[src/rtl/cpu_pkg.sv]
// Shared CPU front-end constants and types, used by fetch_unit and decode_unit.
package cpu_pkg;
  localparam int INSTR_W = 16;
  localparam int ADDR_W  = 16;
  localparam logic [INSTR_W-1:0] NOP_INSTR = 16'h0000;

  typedef struct packed {
    logic [ADDR_W-1:0]  pc;
    logic [INSTR_W-1:0] instr;
  } fetch_entry_t;
endpackage

[src/rtl/fetch_queue.sv]
// Synchronous FIFO of {pc, instr} entries; DEPTH must be a power of two.
module fetch_queue
  import cpu_pkg::*;
#(
  parameter int DEPTH = 4
) (
  input  logic                   clk_i,
  input  logic                   rst_i,
  input  logic                   flush_i,
  input  logic                   push_i,
  input  logic                   pop_i,
  input  fetch_entry_t           wdata_i,
  output fetch_entry_t           rdata_o,
  output logic                   empty_o,
  output logic [$clog2(DEPTH):0] count_o
);
  localparam int PW = $clog2(DEPTH);

  logic [PW-1:0] wptr_q, rptr_q;
  logic [PW:0]   count_q;
  fetch_entry_t  mem_q [DEPTH];

  always_ff @(posedge clk_i) begin
    if (rst_i || flush_i) begin
      wptr_q  <= '0;
      rptr_q  <= '0;
      count_q <= '0;
    end else begin
      if (push_i) wptr_q <= wptr_q + PW'(1);
      if (pop_i)  rptr_q <= rptr_q + PW'(1);
      unique case ({push_i, pop_i})
        2'b10:   count_q <= count_q + (PW+1)'(1);
        2'b01:   count_q <= count_q - (PW+1)'(1);
        default: count_q <= count_q;
      endcase
    end
  end

  // Storage carries data only; validity is tracked by the pointers above.
  always_ff @(posedge clk_i) begin
    if (push_i) mem_q[wptr_q] <= wdata_i;
  end

  assign rdata_o = mem_q[rptr_q];
  assign empty_o = (count_q == '0);
  assign count_o = count_q;
endmodule

[src/rtl/fetch_unit.sv]
// Instruction fetch: sequential PC, one-cycle memory, prefetch queue, branch redirect.
// Optional perf counters enabled by defining FETCH_PERF_CNT_EN.
module fetch_unit
  import cpu_pkg::*;
#(
  parameter logic [ADDR_W-1:0] RESET_PC = 16'h0000,
  parameter int                QDEPTH   = 4
) (
  input  logic               clk,
  input  logic               reset,
  input  logic               stall,
  input  logic               is_branch_taken,
  input  logic [ADDR_W-1:0]  branch_target,
  output logic               imem_req,
  output logic [ADDR_W-1:0]  imem_addr,
  input  logic [INSTR_W-1:0] imem_rdata,
  output logic [INSTR_W-1:0] instr,
  output logic               instr_valid,
  output logic [ADDR_W-1:0]  instr_pc
`ifdef FETCH_PERF_CNT_EN
  ,
  output logic [15:0]        fetch_stall_cnt,
  output logic [15:0]        fetch_flush_cnt
`endif
);
  localparam int CW = $clog2(QDEPTH) + 1;

  logic [ADDR_W-1:0] pc_q, pc_d;
  logic [ADDR_W-1:0] infl_pc_q, infl_pc_d;
  logic              infl_q, infl_d;
  logic [CW-1:0]     q_count, occ;
  logic              q_empty, head_valid, push, pop;
  fetch_entry_t      head, push_entry;

  // Requests are throttled so every in-flight response is guaranteed a slot.
  assign occ       = q_count + CW'(infl_q);
  assign imem_req  = !reset && !is_branch_taken && (occ < CW'(QDEPTH));
  assign imem_addr = pc_q;

  assign head_valid  = !q_empty && !reset;
  assign instr_valid = head_valid;
  assign instr       = head_valid ? head.instr : NOP_INSTR;
  assign instr_pc    = head_valid ? head.pc : '0;

  assign push       = infl_q && !is_branch_taken && !reset;
  assign pop        = head_valid && !stall && !is_branch_taken;
  assign push_entry = '{pc: infl_pc_q, instr: imem_rdata};

  always_comb begin
    pc_d      = pc_q;
    infl_d    = 1'b0;
    infl_pc_d = infl_pc_q;
    if (is_branch_taken) begin
      pc_d = branch_target;
    end else if (imem_req) begin
      pc_d      = pc_q + ADDR_W'(1);
      infl_d    = 1'b1;
      infl_pc_d = pc_q;
    end
  end

  always_ff @(posedge clk) begin
    if (reset) begin
      pc_q   <= RESET_PC;
      infl_q <= 1'b0;
    end else begin
      pc_q   <= pc_d;
      infl_q <= infl_d;
    end
  end

  always_ff @(posedge clk) begin
    infl_pc_q <= infl_pc_d;
  end

  fetch_queue #(.DEPTH(QDEPTH)) u_queue (
    .clk_i   (clk),
    .rst_i   (reset),
    .flush_i (is_branch_taken),
    .push_i  (push),
    .pop_i   (pop),
    .wdata_i (push_entry),
    .rdata_o (head),
    .empty_o (q_empty),
    .count_o (q_count)
  );

`ifdef FETCH_PERF_CNT_EN
  logic [15:0] stall_cnt_q, flush_cnt_q;

  always_ff @(posedge clk) begin
    if (reset) begin
      stall_cnt_q <= '0;
      flush_cnt_q <= '0;
    end else begin
      if (instr_valid && stall && stall_cnt_q != 16'hFFFF)
        stall_cnt_q <= stall_cnt_q + 16'd1;
      if (is_branch_taken && flush_cnt_q != 16'hFFFF)
        flush_cnt_q <= flush_cnt_q + 16'd1;
    end
  end

  assign fetch_stall_cnt = stall_cnt_q;
  assign fetch_flush_cnt = flush_cnt_q;
`endif
endmodule

[config.mk]
export PLATFORM = asap7
export DESIGN_NAME = fetch_unit
export DESIGN_NICKNAME = d
export VERILOG_FILES = /design/src/rtl/cpu_pkg.sv /design/src/rtl/fetch_queue.sv /design/src/rtl/fetch_unit.sv
export SDC_FILE = /design/constraint.sdc
export NUM_CORES = 1
export LEC_CHECK = 0
export BUFFER_PORTS_ARGS = -buffer_cell BUFx2_ASAP7_75t_R
export CAP_MARGIN = 20
export CORE_ASPECT_RATIO = 0.9
export CORE_MARGIN = 1
export CORE_UTILIZATION = 35
export CORNER = BC
export CTS_BUF_LIST = BUFx2_ASAP7_75t_R
export DETAILED_ROUTE_END_ITERATION = 10
export PLACE_DENSITY = 0.65
export SYNTH_ARGS = -nofsm -noshare
export SYNTH_HDL_FRONTEND = slang
export SYNTH_SLANG_ARGS = --single-unit
[constraint.sdc]
# times in ps, capacitances in fF
create_clock -name clk -period 410 [get_ports clk]
set_clock_uncertainty 10 [all_clocks]
set_input_delay 0 -clock clk [delete_from_list [all_inputs] [get_ports clk]]
set_output_delay 0 -clock clk [all_outputs]
set_load 1 [all_outputs]
==> metrics.log, run 1 <==
INFO  metric cts_sinks = 170
INFO  metric most_common_cell_after_layout_fill_and_taps_aside = BUFx2
INFO  metric vias_per_cell = 6.46
INFO  metric final_core_utilization = 0.433
INFO  metric portBuffers = 85
INFO  metric cts_resized = 0
INFO  metric drive_gt1_frac = 0.503
INFO  metric seq_total_area_yosys = 0.433
INFO  metric depth_of_the_cts_h_tree = 4
INFO  metric coreArea = 323 um^2
INFO  metric critPathArrivalTime = 309 ps
INFO  metric synth_seq_cells = 170
INFO  metric die_y = 19.2 um
INFO  metric timing.final.crit_share = 0.779
INFO  metric place.detailed.hpwl = 1400 um
INFO  metric timing.critical_path.from_type = register
INFO  metric dieArea = 404 um^2
INFO  metric cts_tree = done
INFO  metric worst_setup_path_category = register to output port
INFO  metric first_pass_iters = 4
INFO  metric number_of_buffers_on_the_longest_clock_path = 2
INFO  metric timing.critical_path.required = 400 ps
INFO  metric async_reset_ff_frac = 0
INFO  metric critical-path-slowest-cell = INVx1
INFO  metric max_cap_violations = 0
INFO  metric yosys_warnings = 1
INFO  metric dp_worst_setup_slack = 143 ps
INFO  metric slowest_delay = 72 ps
INFO  metric synth.cell_area = 115 um^2
INFO  metric report.final.hold_viol_count = 0
INFO  metric average_wire_per_cell_in_the_routed_design = 1.82 um
INFO  metric cts_root_buffer = BUFx2
INFO  metric timing.setup.tns = 0 ps
INFO  metric synthDistinctLibCells = 32
INFO  metric initial_core_util = 0.354
INFO  metric finalSetupViolCount = 0
INFO  metric globalplace.congestion = 0.530
INFO  metric global_route.usage.total = 0.0724
INFO  metric rsz0062_at_grt = false
INFO  metric layout_setup_ws = 90.8 ps
INFO  metric worstReg2RegStart = infl_q
INFO  metric net_count_of_the_finished_layout = 1187
INFO  metric mappedNetlistNets = 931
INFO  metric min_path_type = primary input to register
INFO  metric synthToLayoutAreaGrowth = 22.2%
INFO  metric grt_ovf = 0
INFO  metric outcome = finished, final reports clean
INFO  metric wl = 2350 um
INFO  metric setup.worst_path.end_class = output port
INFO  metric period_minus_slack = 319 ps
INFO  metric yosys_most_used_dff = DFFHQNx1
INFO  metric postRouteAntennaNets = 0
INFO  metric insertion_delay = 65 ps
INFO  metric worst-slew-pin-transition = 198 ps
INFO  metric critical_path_peak_fanout = 33
INFO  metric grt_start_max_net_pins = 64
INFO  metric rel_slew_slack = 0.382
INFO  metric syn_area_per_cell = 0.128 um^2
INFO  metric max-vdd-ir-drop = 0.00310 V
INFO  metric drc_errors = 0
INFO  metric cts_made_buffers = 17
INFO  metric hp-start = branch_target[9]
INFO  metric floorplan.rows = 63
INFO  metric max_freq = 3130 MHz
INFO  metric maxSlewViolCount = 0
INFO  metric n_antenna_cell = 0
INFO  metric clkTransAtPathRegs = 40 ps
INFO  metric num_vias = 8329
INFO  metric grt_pass1_wl = 3790 um
INFO  metric num_io_pins = 86
INFO  metric power.total = 1430 uW
INFO  metric fill_cell_count = 1563
INFO  metric power.leakage = 0.0910 uW
INFO  metric mostFrequentLayoutCells = BUFx2 (313), DFFHQNx1 (169), NAND2x1 (114), INVx1 (92), OA21x2 (91)
INFO  metric number_of_global_route_vias_before_repair = 7907
INFO  metric worst_path_cell_chain = BUFx3 -> INVx1 -> OA211x2 -> OA21x2 -> BUFx2
INFO  metric pwr_density_cell = 10200 mW/mm^2
INFO  metric dieWidth = 21.1 um
INFO  metric initialDrtViolationCount = 155
INFO  metric synthCells = 895
[metrics by stage]
stage / hold slack, ps / cell area (um^2) / cells
after floorplan: -6.42 / 115 / 895
after global placement: 8.30 / 120 / 1047
after detailed placement: 8.14 / 120 / 1047
after CTS: 0.0997 / 140 / 1290
after global routing: 1.58 / 140 / 1290
final: 4.76 / 140 / 1290
[cell usage after synthesis, types with 5 or more instances]
library cell / n / share of area
AND2x2: 68 / 0.052
AND3x1: 12 / 0.0092
AO21x1: 69 / 0.053
AO32x1: 10 / 0.010
AOI21x1: 37 / 0.038
BUFx2: 55 / 0.035
BUFx3: 7 / 0.0053
DFFHQNx1: 170 / 0.43
INVx1: 92 / 0.035
NAND2x1: 114 / 0.087
NOR2x1: 43 / 0.033
OA211x2: 74 / 0.075
OA21x2: 91 / 0.081
OAI21x1: 5 / 0.0051
OR2x2: 5 / 0.0038
OR3x1: 10 / 0.0076
OR4x1: 7 / 0.0062
[area by class of cell]
type / count / area [um^2] / share of cell area
Clock buffer: 17 / 1.24 / 0.00886
Clock inverter: 15 / 3.27 / 0.0233
Inverter: 93 / 4.08 / 0.0292
Multi-Input combinational cell: 566 / 55.7 / 0.398
Sequential cell: 170 / 49.6 / 0.355
Tap cell: 126 / 3.67 / 0.0263
Timing Repair Buffer: 303 / 22.3 / 0.159
[path summary, 6_finish.rpt]
| check | to | slack [ps] | cells past startpoint |
|---|---|---|---|
| worst max register to register | imem_addr[3] | 120 | 8 |
| worst min-delay path | imem_addr[9] | 5 | 8 |
| worst max-delay path | instr_pc[3] | 91 | 5 |
| worst min register to register | u_queue.mem_q[0][20] | 28 | 1 |
[per-layer routing]
| layer | wire (um) | track usage | share of wire | vias to the layer above |
|---|---|---|---|---|
| M3 | 1100 | 0.142 | 0.47 | 347 |
| M7 | 0 | 0 | 0 | - |
| M2 | 1020 | 0.175 | 0.43 | 4425 |
| M6 | 0 | 0 | 0 | 0 |
| M4 | 174 | 0.0190 | 0.074 | 68 |
| M5 | 56 | 0.0170 | 0.024 | 0 |
| M1 | - | - | - | 3489 |
[where the power goes]
group          leakage, uW  internal [uW]  switching (uW)
sequential          0.0263            721            65.8
combinational       0.0624            171            92.1
clock              0.00228            100             277
total               0.0910            992             435
[worst max-delay path: cells and delay by family, from the launching register on]
| kind | cells | cell delay, ps |
|---|---|---|
| buf+inv | 3 | 118 |
| flops | 1 | 41 |
| compound gates | 2 | 79 |
[logic make-up (layout without fill, tap and decap cells)]
family	count (synthesis)	after routing	synth area share
XOR/XNOR	8	8	0.0113
flip-flops	170	170	0.433
buffers and inverters	159	428	0.0806
AO/OA/AOI/OAI	290	290	0.267
AND/OR/NAND/NOR	268	268	0.208
[timing repair]
item | CTS | global route
endpoints found under the setup margin | 0 | 0
setup buffers | 0 | 0
endpoints found under the hold margin | 89 | 0
hold buffers | 211 | 0
[registers in the layout, summed over array words and instances (netlist names), named ones only]
signal,flops
u_queue.count_o,3
imem_addr,16
infl_pc_q,16
infl_q,1
u_queue.wptr_q,2
u_queue.mem_q,128
u_queue.rptr_q,2
Note: power is estimated with default switching activity, not from simulation.
==> inputs of run 2 (changes only) <==
--- a/config.mk
+++ b/config.mk
@@ -5,6 +5,7 @@
 export SDC_FILE = /design/constraint.sdc
 export NUM_CORES = 1
 export LEC_CHECK = 0
+export ABC_AREA = 1
 export BUFFER_PORTS_ARGS = -buffer_cell BUFx2_ASAP7_75t_R
 export CAP_MARGIN = 20
 export CORE_ASPECT_RATIO = 0.9
@@ -13,7 +14,7 @@
 export CORNER = BC
 export CTS_BUF_LIST = BUFx2_ASAP7_75t_R
 export DETAILED_ROUTE_END_ITERATION = 10
-export PLACE_DENSITY = 0.65
+export PLACE_DENSITY = 0.67
 export SYNTH_ARGS = -nofsm -noshare
 export SYNTH_HDL_FRONTEND = slang
 export SYNTH_SLANG_ARGS = --single-unit
==> constraint.sdc (replaced) <==
# times in ps, capacitances in fF
create_clock -name clk -period 280 [get_ports clk]
set_clock_uncertainty 10 [all_clocks]
set_input_delay 0 -clock clk [delete_from_list [all_inputs] [get_ports clk]]
set_output_delay 0 -clock clk [all_outputs]
set_load 1 [all_outputs]
==> metrics.log, run 2 <==
INFO  metric largest_register_ffs = 128 (unchanged)
INFO  metric vias_per_cell = 6.57 (+1.7%)
INFO  metric largest_register = u_queue.mem_q
INFO  metric path_common_cell = AO21x1
INFO  metric synth_seq_cells = 170 (unchanged)
INFO  metric fill_cell_count = 1542 (-1.3%)
INFO  metric number_of_global_route_vias_before_repair = 8102 (+2.5%)
INFO  metric r2r.worst_path.cells = 7 (-1)
INFO  metric timing.final.crit_share = 0.982
INFO  metric synthAdderAreaFrac = 0 (unchanged)
INFO  metric report.final.hold_viol_count = 0 (unchanged)
INFO  metric most_common_cell_after_layout_fill_and_taps_aside = BUFx2
INFO  metric critical-path-slowest-cell = DFFHQNx1
INFO  metric timing.setup.tns = 0 ps (unchanged)
INFO  metric synthTopCellsByArea = DFFHQNx1 (42%), NAND2x1 (12%), OA21x2 (11%), AO21x1 (11%), AOI21x1 (6.7%)
INFO  metric initial_core_util = 0.358 (+0.00373)
INFO  metric portBuffers = 85 (unchanged)
INFO  metric min_path_type = primary input to register
INFO  metric yosys_most_used_dff = DFFHQNx1
INFO  metric postRouteAntennaNets = 0 (unchanged)
INFO  metric global_route.usage.total = 0.0733 (+0.000830)
INFO  metric outcome = finished, final reports clean
INFO  metric max-vdd-ir-drop = 0.00406 V (+31%)
INFO  metric critPathArrivalTime = 265 ps (-44 ps)
INFO  metric worstReg2RegStart = infl_q
INFO  metric grt_pass1_wl = 3910 um (+3.1%)
INFO  metric worst-slew-pin-transition = 126 ps (-71.2 ps)
INFO  metric timing.critical_path.from_type = register
INFO  metric timing.critical_path.required = 270 ps (-130 ps)
INFO  metric depth_of_the_cts_h_tree = 4 (unchanged)
INFO  metric coreArea = 327 um^2 (+1.1%)
INFO  metric pwr_density_cell = 13300 mW/mm^2 (+31%)
INFO  metric fin_hold_ws = 4.21 ps (-0.541 ps)
INFO  metric cp_num_buf_inv = 3 (unchanged)
INFO  metric num_io_pins = 86 (unchanged)
INFO  metric yosys_warnings = 1 (unchanged)
INFO  metric synthCells = 894 (-0.11%)
INFO  metric critical_path_peak_fanout = 41 (+24%)
INFO  metric n_antenna_cell = 0 (unchanged)
INFO  metric grt_start_max_net_pins = 65 (+1.6%)
INFO  metric globalplace.congestion = 0.549 (+3.5%)
INFO  metric setup.worst_path.end_class = output port
INFO  metric seq_total_area_yosys = 0.424 (-0.00933)
INFO  metric insertion_delay = 63 ps (-2 ps)
INFO  metric timing.hold.worst_path_depth = 7 (-1)
INFO  metric max_cap_violations = 0 (unchanged)
INFO  metric cts_sinks = 170 (unchanged)
INFO  metric rel_slew_slack = 0.605 (+0.222)
INFO  metric synth-simple-area-share = 0.196 (-0.0117)
INFO  metric dieArea = 412 um^2 (+2.0%)
INFO  metric drc_errors = 0 (unchanged)
INFO  metric mappedNetlistNets = 930 (-0.11%)
INFO  metric rsz0062_at_grt = false
INFO  metric finalSetupViolCount = 0 (unchanged)
INFO  metric average_wire_per_cell_in_the_routed_design = 1.87 um (+2.6%)
INFO  metric num_vias = 8571 (+2.9%)
INFO  metric drive_gt1_frac = 0.444 (-0.0581)
INFO  metric synth_commonest_cells = DFFHQNx1 (170), NAND2x1 (155), AO21x1 (147), OA21x2 (131), AOI21x1 (67)
INFO  metric synthToLayoutAreaGrowth = 21.7%
INFO  metric hp-start = imem_rdata[3]
INFO  metric worstHoldEndpoint = u_queue.mem_q[1][3]
INFO  metric clkTransAtPathRegs = 32 ps (-8 ps)
INFO  metric number_of_buffers_on_the_longest_clock_path = 2 (unchanged)
INFO  metric cts_made_buffers = 17 (unchanged)
INFO  metric slowest_delay = 46 ps (-26 ps)
INFO  metric regToRegEndpoint = u_queue.mem_q[1][5]
INFO  metric die_y = 19.3 um (+0.98%)
INFO  metric grt_ovf = 0 (unchanged)
INFO  metric power.leakage = 0.0915 uW (+0.52%)
INFO  metric synth_largest_type_area_fraction = 0.424 (-0.00933)
INFO  metric floorplan.rows = 63 (unchanged)
INFO  metric initialDrtViolationCount = 102 (-34%)
INFO  metric max_freq = 3640 MHz
INFO  metric main_combinational_cell_family_by_area_after_synthesis = compound AO/OA/AOI/OAI gates
INFO  metric synthMostInstantiatedCell = DFFHQNx1
INFO  metric synth-compound-area-share = 0.310 (+0.0428)
INFO  metric first_pass_iters = 4 (unchanged)
INFO  metric cts_tree = done
INFO  metric dieWidth = 21.3 um (+0.99%)
INFO  metric synth.cell_area = 117 um^2 (+2.2%)
INFO  metric syn_area_per_cell = 0.131 um^2 (+2.3%)
INFO  metric wl = 2440 um (+3.8%)
INFO  metric r2r_slack = 48 ps (-72 ps)
INFO  metric period_minus_slack = 275 ps
INFO  metric worst_path_cell_chain = INVx2 -> BUFx6f -> AO21x1 -> AO21x1 -> AOI21x1 -> BUFx2
INFO  metric net_count_of_the_finished_layout = 1202 (+1.3%)
INFO  metric post-synth-top-area-cell = DFFHQNx1
INFO  metric maxSlewViolCount = 0 (unchanged)
INFO  metric synthDistinctLibCells = 25 (-22%)
INFO  metric mostFrequentLayoutCells = BUFx2 (313), DFFHQNx1 (167), NAND2x1 (154), AO21x1 (147), OA21x2 (131)
INFO  metric async_reset_ff_frac = 0 (unchanged)
INFO  metric worst_setup_path_category = register to output port
INFO  metric place.detailed.hpwl = 1490 um (+6.9%)
INFO  metric critical_path.top_delay_family = buffers and inverters
INFO  metric synthXorXnorAreaFrac = 0.00548 (-0.00585)
INFO  metric cts_root_buffer = BUFx2
-- run 2: worst max path at each step --
stage / startpoint / end / cells past startpoint
final: register / instr_pc[0] / 6
after global routing: u_queue.count_o[1] / instr_pc[6] / 7
after CTS: u_queue.count_o[2] / instr_pc[15] / 7
after detailed placement: u_queue.count_o[0] / instr_pc[15] / 7
after global placement: u_queue.count_o[0] / instr_pc[15] / 7
after floorplan: infl_q / u_queue.mem_q[3][16] / 7
-- run 2: through the flow --
stage | std cells | power [uW] | util | setup slack (ps) | instance area (um^2)
after floorplan | 894 | 1340 | - | 93.6 | 117
after global placement | 1060 | 1380 | 0.379 | 60.9 | 124
after detailed placement | 1060 | 1380 | 0.379 | 58.5 | 124
after CTS | 1298 | 1910 | 0.434 | 1.09 | 142
after global routing | 1305 | 1960 | 0.436 | 2.78 | 142
final | 1305 | 1900 | 0.436 | 4.93 | 142
-- run 2: what timing repair did --
action                                  CTS  global route
pin swaps                                 0             0
hold endpoints to repair                 90             9
hold buffers                            205             4
setup buffers                             1             3
gates resized for setup                   3             2
endpoints found under the setup margin   21            21
-- run 2: layout make-up --
type / instances / area, um^2 / share of cell area
clock buffer: 19 / 1.39 / 0.00972
clock inverter: 13 / 1.56 / 0.0110
inverter: 46 / 2.11 / 0.0148
multi-input combinational: 614 / 60.0 / 0.421
sequential: 170 / 49.6 / 0.348
tap: 126 / 3.67 / 0.0258
timing repair buffer: 317 / 24.1 / 0.169
-- run 2: worst min-delay path: cells and delay by family --
kind	cells	cell delay [ps]
AOI/OAI and AO/OA	1	17
buffers and inverters	6	74
-- run 2: power by group --
group          switching [uW]  total, uW  internal (uW)
Sequential               47.3       1060           1010
Combinational             150        365            215
Clock                     353        478            125
-- run 2: cells by family (layout without fill, tap and decap cells) --
| kind of cell | count (synthesis) | after routing |
|---|---|---|
| AOI/OAI and AO/OA | 363 | 363 |
| xor gates and xnor gates | 4 | 4 |
| buffers and inverters | 110 | 395 |
| DFF | 170 | 170 |
| and+or+nand+nor | 247 | 247 |
-- run 2: per-layer routing --
metal	track usage	share of wire	wire (um)
M2	0.170	0.43	1060
M5	0.0168	0.022	54
M3	0.149	0.48	1180
M4	0.0195	0.060	147
M6	0	0	0
M7	0	0	0
==> inputs of run 3 (changes only) <==
--- a/config.mk
+++ b/config.mk
@@ -10,11 +10,12 @@
 export CAP_MARGIN = 20
 export CORE_ASPECT_RATIO = 0.9
 export CORE_MARGIN = 1
-export CORE_UTILIZATION = 35
+export CORE_UTILIZATION = 40
 export CORNER = BC
 export CTS_BUF_LIST = BUFx2_ASAP7_75t_R
 export DETAILED_ROUTE_END_ITERATION = 10
-export PLACE_DENSITY = 0.67
+export HOLD_SLACK_MARGIN = 12.0
+export PLACE_DENSITY = 0.73
 export SYNTH_ARGS = -nofsm -noshare
 export SYNTH_HDL_FRONTEND = slang
 export SYNTH_SLANG_ARGS = --single-unit
==> metrics.log, run 3 (synthesis gave the netlist of run 2 again) <==
INFO  metric drc_errors = 0 (unchanged)
INFO  metric cts_made_buffers = 17 (unchanged)
INFO  metric n_antenna_cell = 0 (unchanged)
INFO  metric dp.cells = 1053 (-0.66%)
INFO  metric largest_register_ffs = 128 (unchanged)
INFO  metric worst-slew-pin-transition = 134 ps (+7.41 ps)
INFO  metric grt_ovf = 0 (unchanged)
INFO  metric critPathArrivalTime = 254 ps (-11 ps)
INFO  metric dieWidth = 20.0 um (-5.9%)
INFO  metric max_freq = 3780 MHz (+4.0%)
INFO  metric max-vdd-ir-drop = 0.00466 V (+15%)
INFO  metric outcome = finished, final reports clean
INFO  metric synthToLayoutAreaGrowth = 24.6%
INFO  metric grt_pass1_wl = 3820 um (-2.1%)
INFO  metric globalplace.congestion = 0.538 (-2.0%)
INFO  metric grt_start_max_net_pins = 65 (unchanged)
INFO  metric worst_setup_path_category = register to output port
INFO  metric number_of_global_route_vias_before_repair = 8213 (+1.4%)
INFO  metric min_path_type = primary input to register
INFO  metric cp_num_buf_inv = 3 (unchanged)
INFO  metric m2_length = 1020 um (-3.7%)
INFO  metric dieArea = 365 um^2 (-11%)
INFO  metric depth_of_the_cts_h_tree = 4 (unchanged)
INFO  metric timing.final.crit_share = 0.945 (-0.0378)
INFO  metric critical-path-slowest-cell = DFFHQNx2
INFO  metric power.leakage = 0.0944 uW (+3.2%)
INFO  metric critical_path.top_delay_family = buffers and inverters
INFO  metric clkTransAtPathRegs = 34 ps (about the same)
INFO  metric num_vias = 8870 (+3.5%)
INFO  metric vias_per_cell = 6.57 (about the same)
INFO  metric place.detailed.hpwl = 1370 um (-8.2%)
INFO  metric first_pass_iters = 3 (-1)
INFO  metric portBuffers = 85 (unchanged)
INFO  metric timing.critical_path.from_type = register
INFO  metric m3RoutedLength = 1180 um (about the same)
INFO  metric net_count_of_the_finished_layout = 1256 (+4.5%)
INFO  metric worst_path_cell_chain = NAND2x1 -> NOR2x1 -> NOR2x2 -> INVx4 -> BUFx4f -> AOI21x1 -> BUFx2
INFO  metric setup.worst_path.end_class = output port
INFO  metric finalSetupViolCount = 0 (unchanged)
INFO  metric fill_cell_count = 1396 (-9.5%)
INFO  metric slowest_delay = 55 ps (+9 ps)
INFO  metric initialDrtViolationCount = 176 (+73%)
INFO  metric initial_core_util = 0.409 (+0.0507)
INFO  metric pwr_density_cell = 13200 mW/mm^2 (-1.1%)
INFO  metric num_io_pins = 86 (unchanged)
INFO  metric topRoutingLayerUsed = M5
INFO  metric report.final.hold_viol_count = 0 (unchanged)
INFO  metric m4RoutedLength = 170 um (+16%)
INFO  metric largest_register = u_queue.mem_q
INFO  metric maxSlewViolCount = 0 (unchanged)
INFO  metric floorplan.rows = 59 (-6.3%)
INFO  metric max_cap_violations = 0 (unchanged)
INFO  metric postRouteAntennaNets = 0 (unchanged)
INFO  metric mostFrequentLayoutCells = BUFx2 (368), DFFHQNx1 (167), NAND2x1 (154), AO21x1 (147), OA21x2 (131)
INFO  metric cts_root_buffer = BUFx2
INFO  metric average_wire_per_cell_in_the_routed_design = 1.79 um (-4.1%)
INFO  metric timing.setup.tns = 0 ps (unchanged)
INFO  metric wl = 2420 um (-0.74%)
INFO  metric coreArea = 286 um^2 (-12%)
INFO  metric timing.critical_path.required = 270 ps (about the same)
INFO  metric period_minus_slack = 264 ps (-10.6 ps)
INFO  metric drive_gt1_frac = 0.469 (+0.0243)
INFO  metric global_route.usage.total = 0.0794 (+0.00611)
INFO  metric die_y = 18.2 um (-5.8%)
INFO  metric critical_path_peak_fanout = 15 (-63%)
INFO  metric cts_tree = done
INFO  metric fin_cells = 1351 (+3.5%)
INFO  metric cts_sinks = 170 (unchanged)
INFO  metric rel_slew_slack = 0.582 (-0.0232)
INFO  metric insertion_delay = 62 ps (about the same)
INFO  metric most_common_cell_after_layout_fill_and_taps_aside = BUFx2
INFO  metric number_of_buffers_on_the_longest_clock_path = 2 (unchanged)
-- run 3: timing repair --
| item | in CTS | in global routing |
|---|---|---|
| endpoints found under the setup margin | 19 | 19 |
| resized for setup | 2 | 5 |
| pin swaps | 0 | 0 |
| setup buffers | 0 | 3 |
| hold buffers | 222 | 41 |
| endpoints found under the hold margin | 94 | 28 |
-- run 3: power breakdown --
group	leakage [uW]	switching [uW]	internal, uW	total, uW
sequential	0.0235	47.1	1010	1060
combinational	0.0691	154	222	376
clock	0.00175	360	130	490
total	0.0944	562	1360	1920
-- run 3: worst reg2reg max path: cells and delay by family, from the launching register on --
kind | cells | stage delay [ps]
and+or+nand+nor | 3 | 75
buffers and inverters | 5 | 81
DFF | 1 | 55
AOI/OAI and AO/OA | 2 | 35
-- run 3: layer usage --
metal  GRT usage  up-vias
M1             -     3618
M2         0.185     4797
M3         0.159      384
M4        0.0250       71
M5        0.0172        0
M6             0        0
M7             0        -
-- run 3: worst paths after layout --
check / start / endpoint / slack, ps / cells after the start
worst max register to register: u_queue.count_o[0] / imem_addr[3] / 25 / 10
worst max-delay path: u_queue.count_o[0] / instr[5] / 16 / 7
worst min-delay path: imem_rdata[6] / u_queue.mem_q[3][6] / 17 / 8
worst min register to register: u_queue.rptr_q[1] / register / 35 / 1
-- run 3: metrics by stage --
| stage | worst slack (ps) | power (uW) | area [um^2] | hold WS [ps] | util |
|---|---|---|---|---|---|
| finish | 15.5 | 1920 | 146 | 17.0 | 0.509 |
| global placement | 63.9 | 1380 | 123 | 6.63 | 0.431 |
| floorplan | 93.6 | 1340 | 117 | -6.35 | - |
| global route | -0.314 | 1980 | 146 | 12.9 | 0.509 |
| detailed placement | 58.6 | 1380 | 123 | 6.93 | 0.431 |
| CTS | 0.484 | 1910 | 142 | -31.9 | 0.497 |
-- run 3: area by class of cell --
| cell class | instances | area (um^2) | area share |
|---|---|---|---|
| Sequential cell | 170 | 49.6 | 0.340 |
| Timing Repair Buffer | 371 | 27.8 | 0.191 |
| Inverter | 46 | 2.13 | 0.0146 |
| Clock inverter | 12 | 1.34 | 0.00920 |
| Multi-Input combinational cell | 614 | 60.0 | 0.411 |
| Tap cell | 118 | 3.44 | 0.0236 |
| Clock buffer | 20 | 1.46 | 0.0100 |
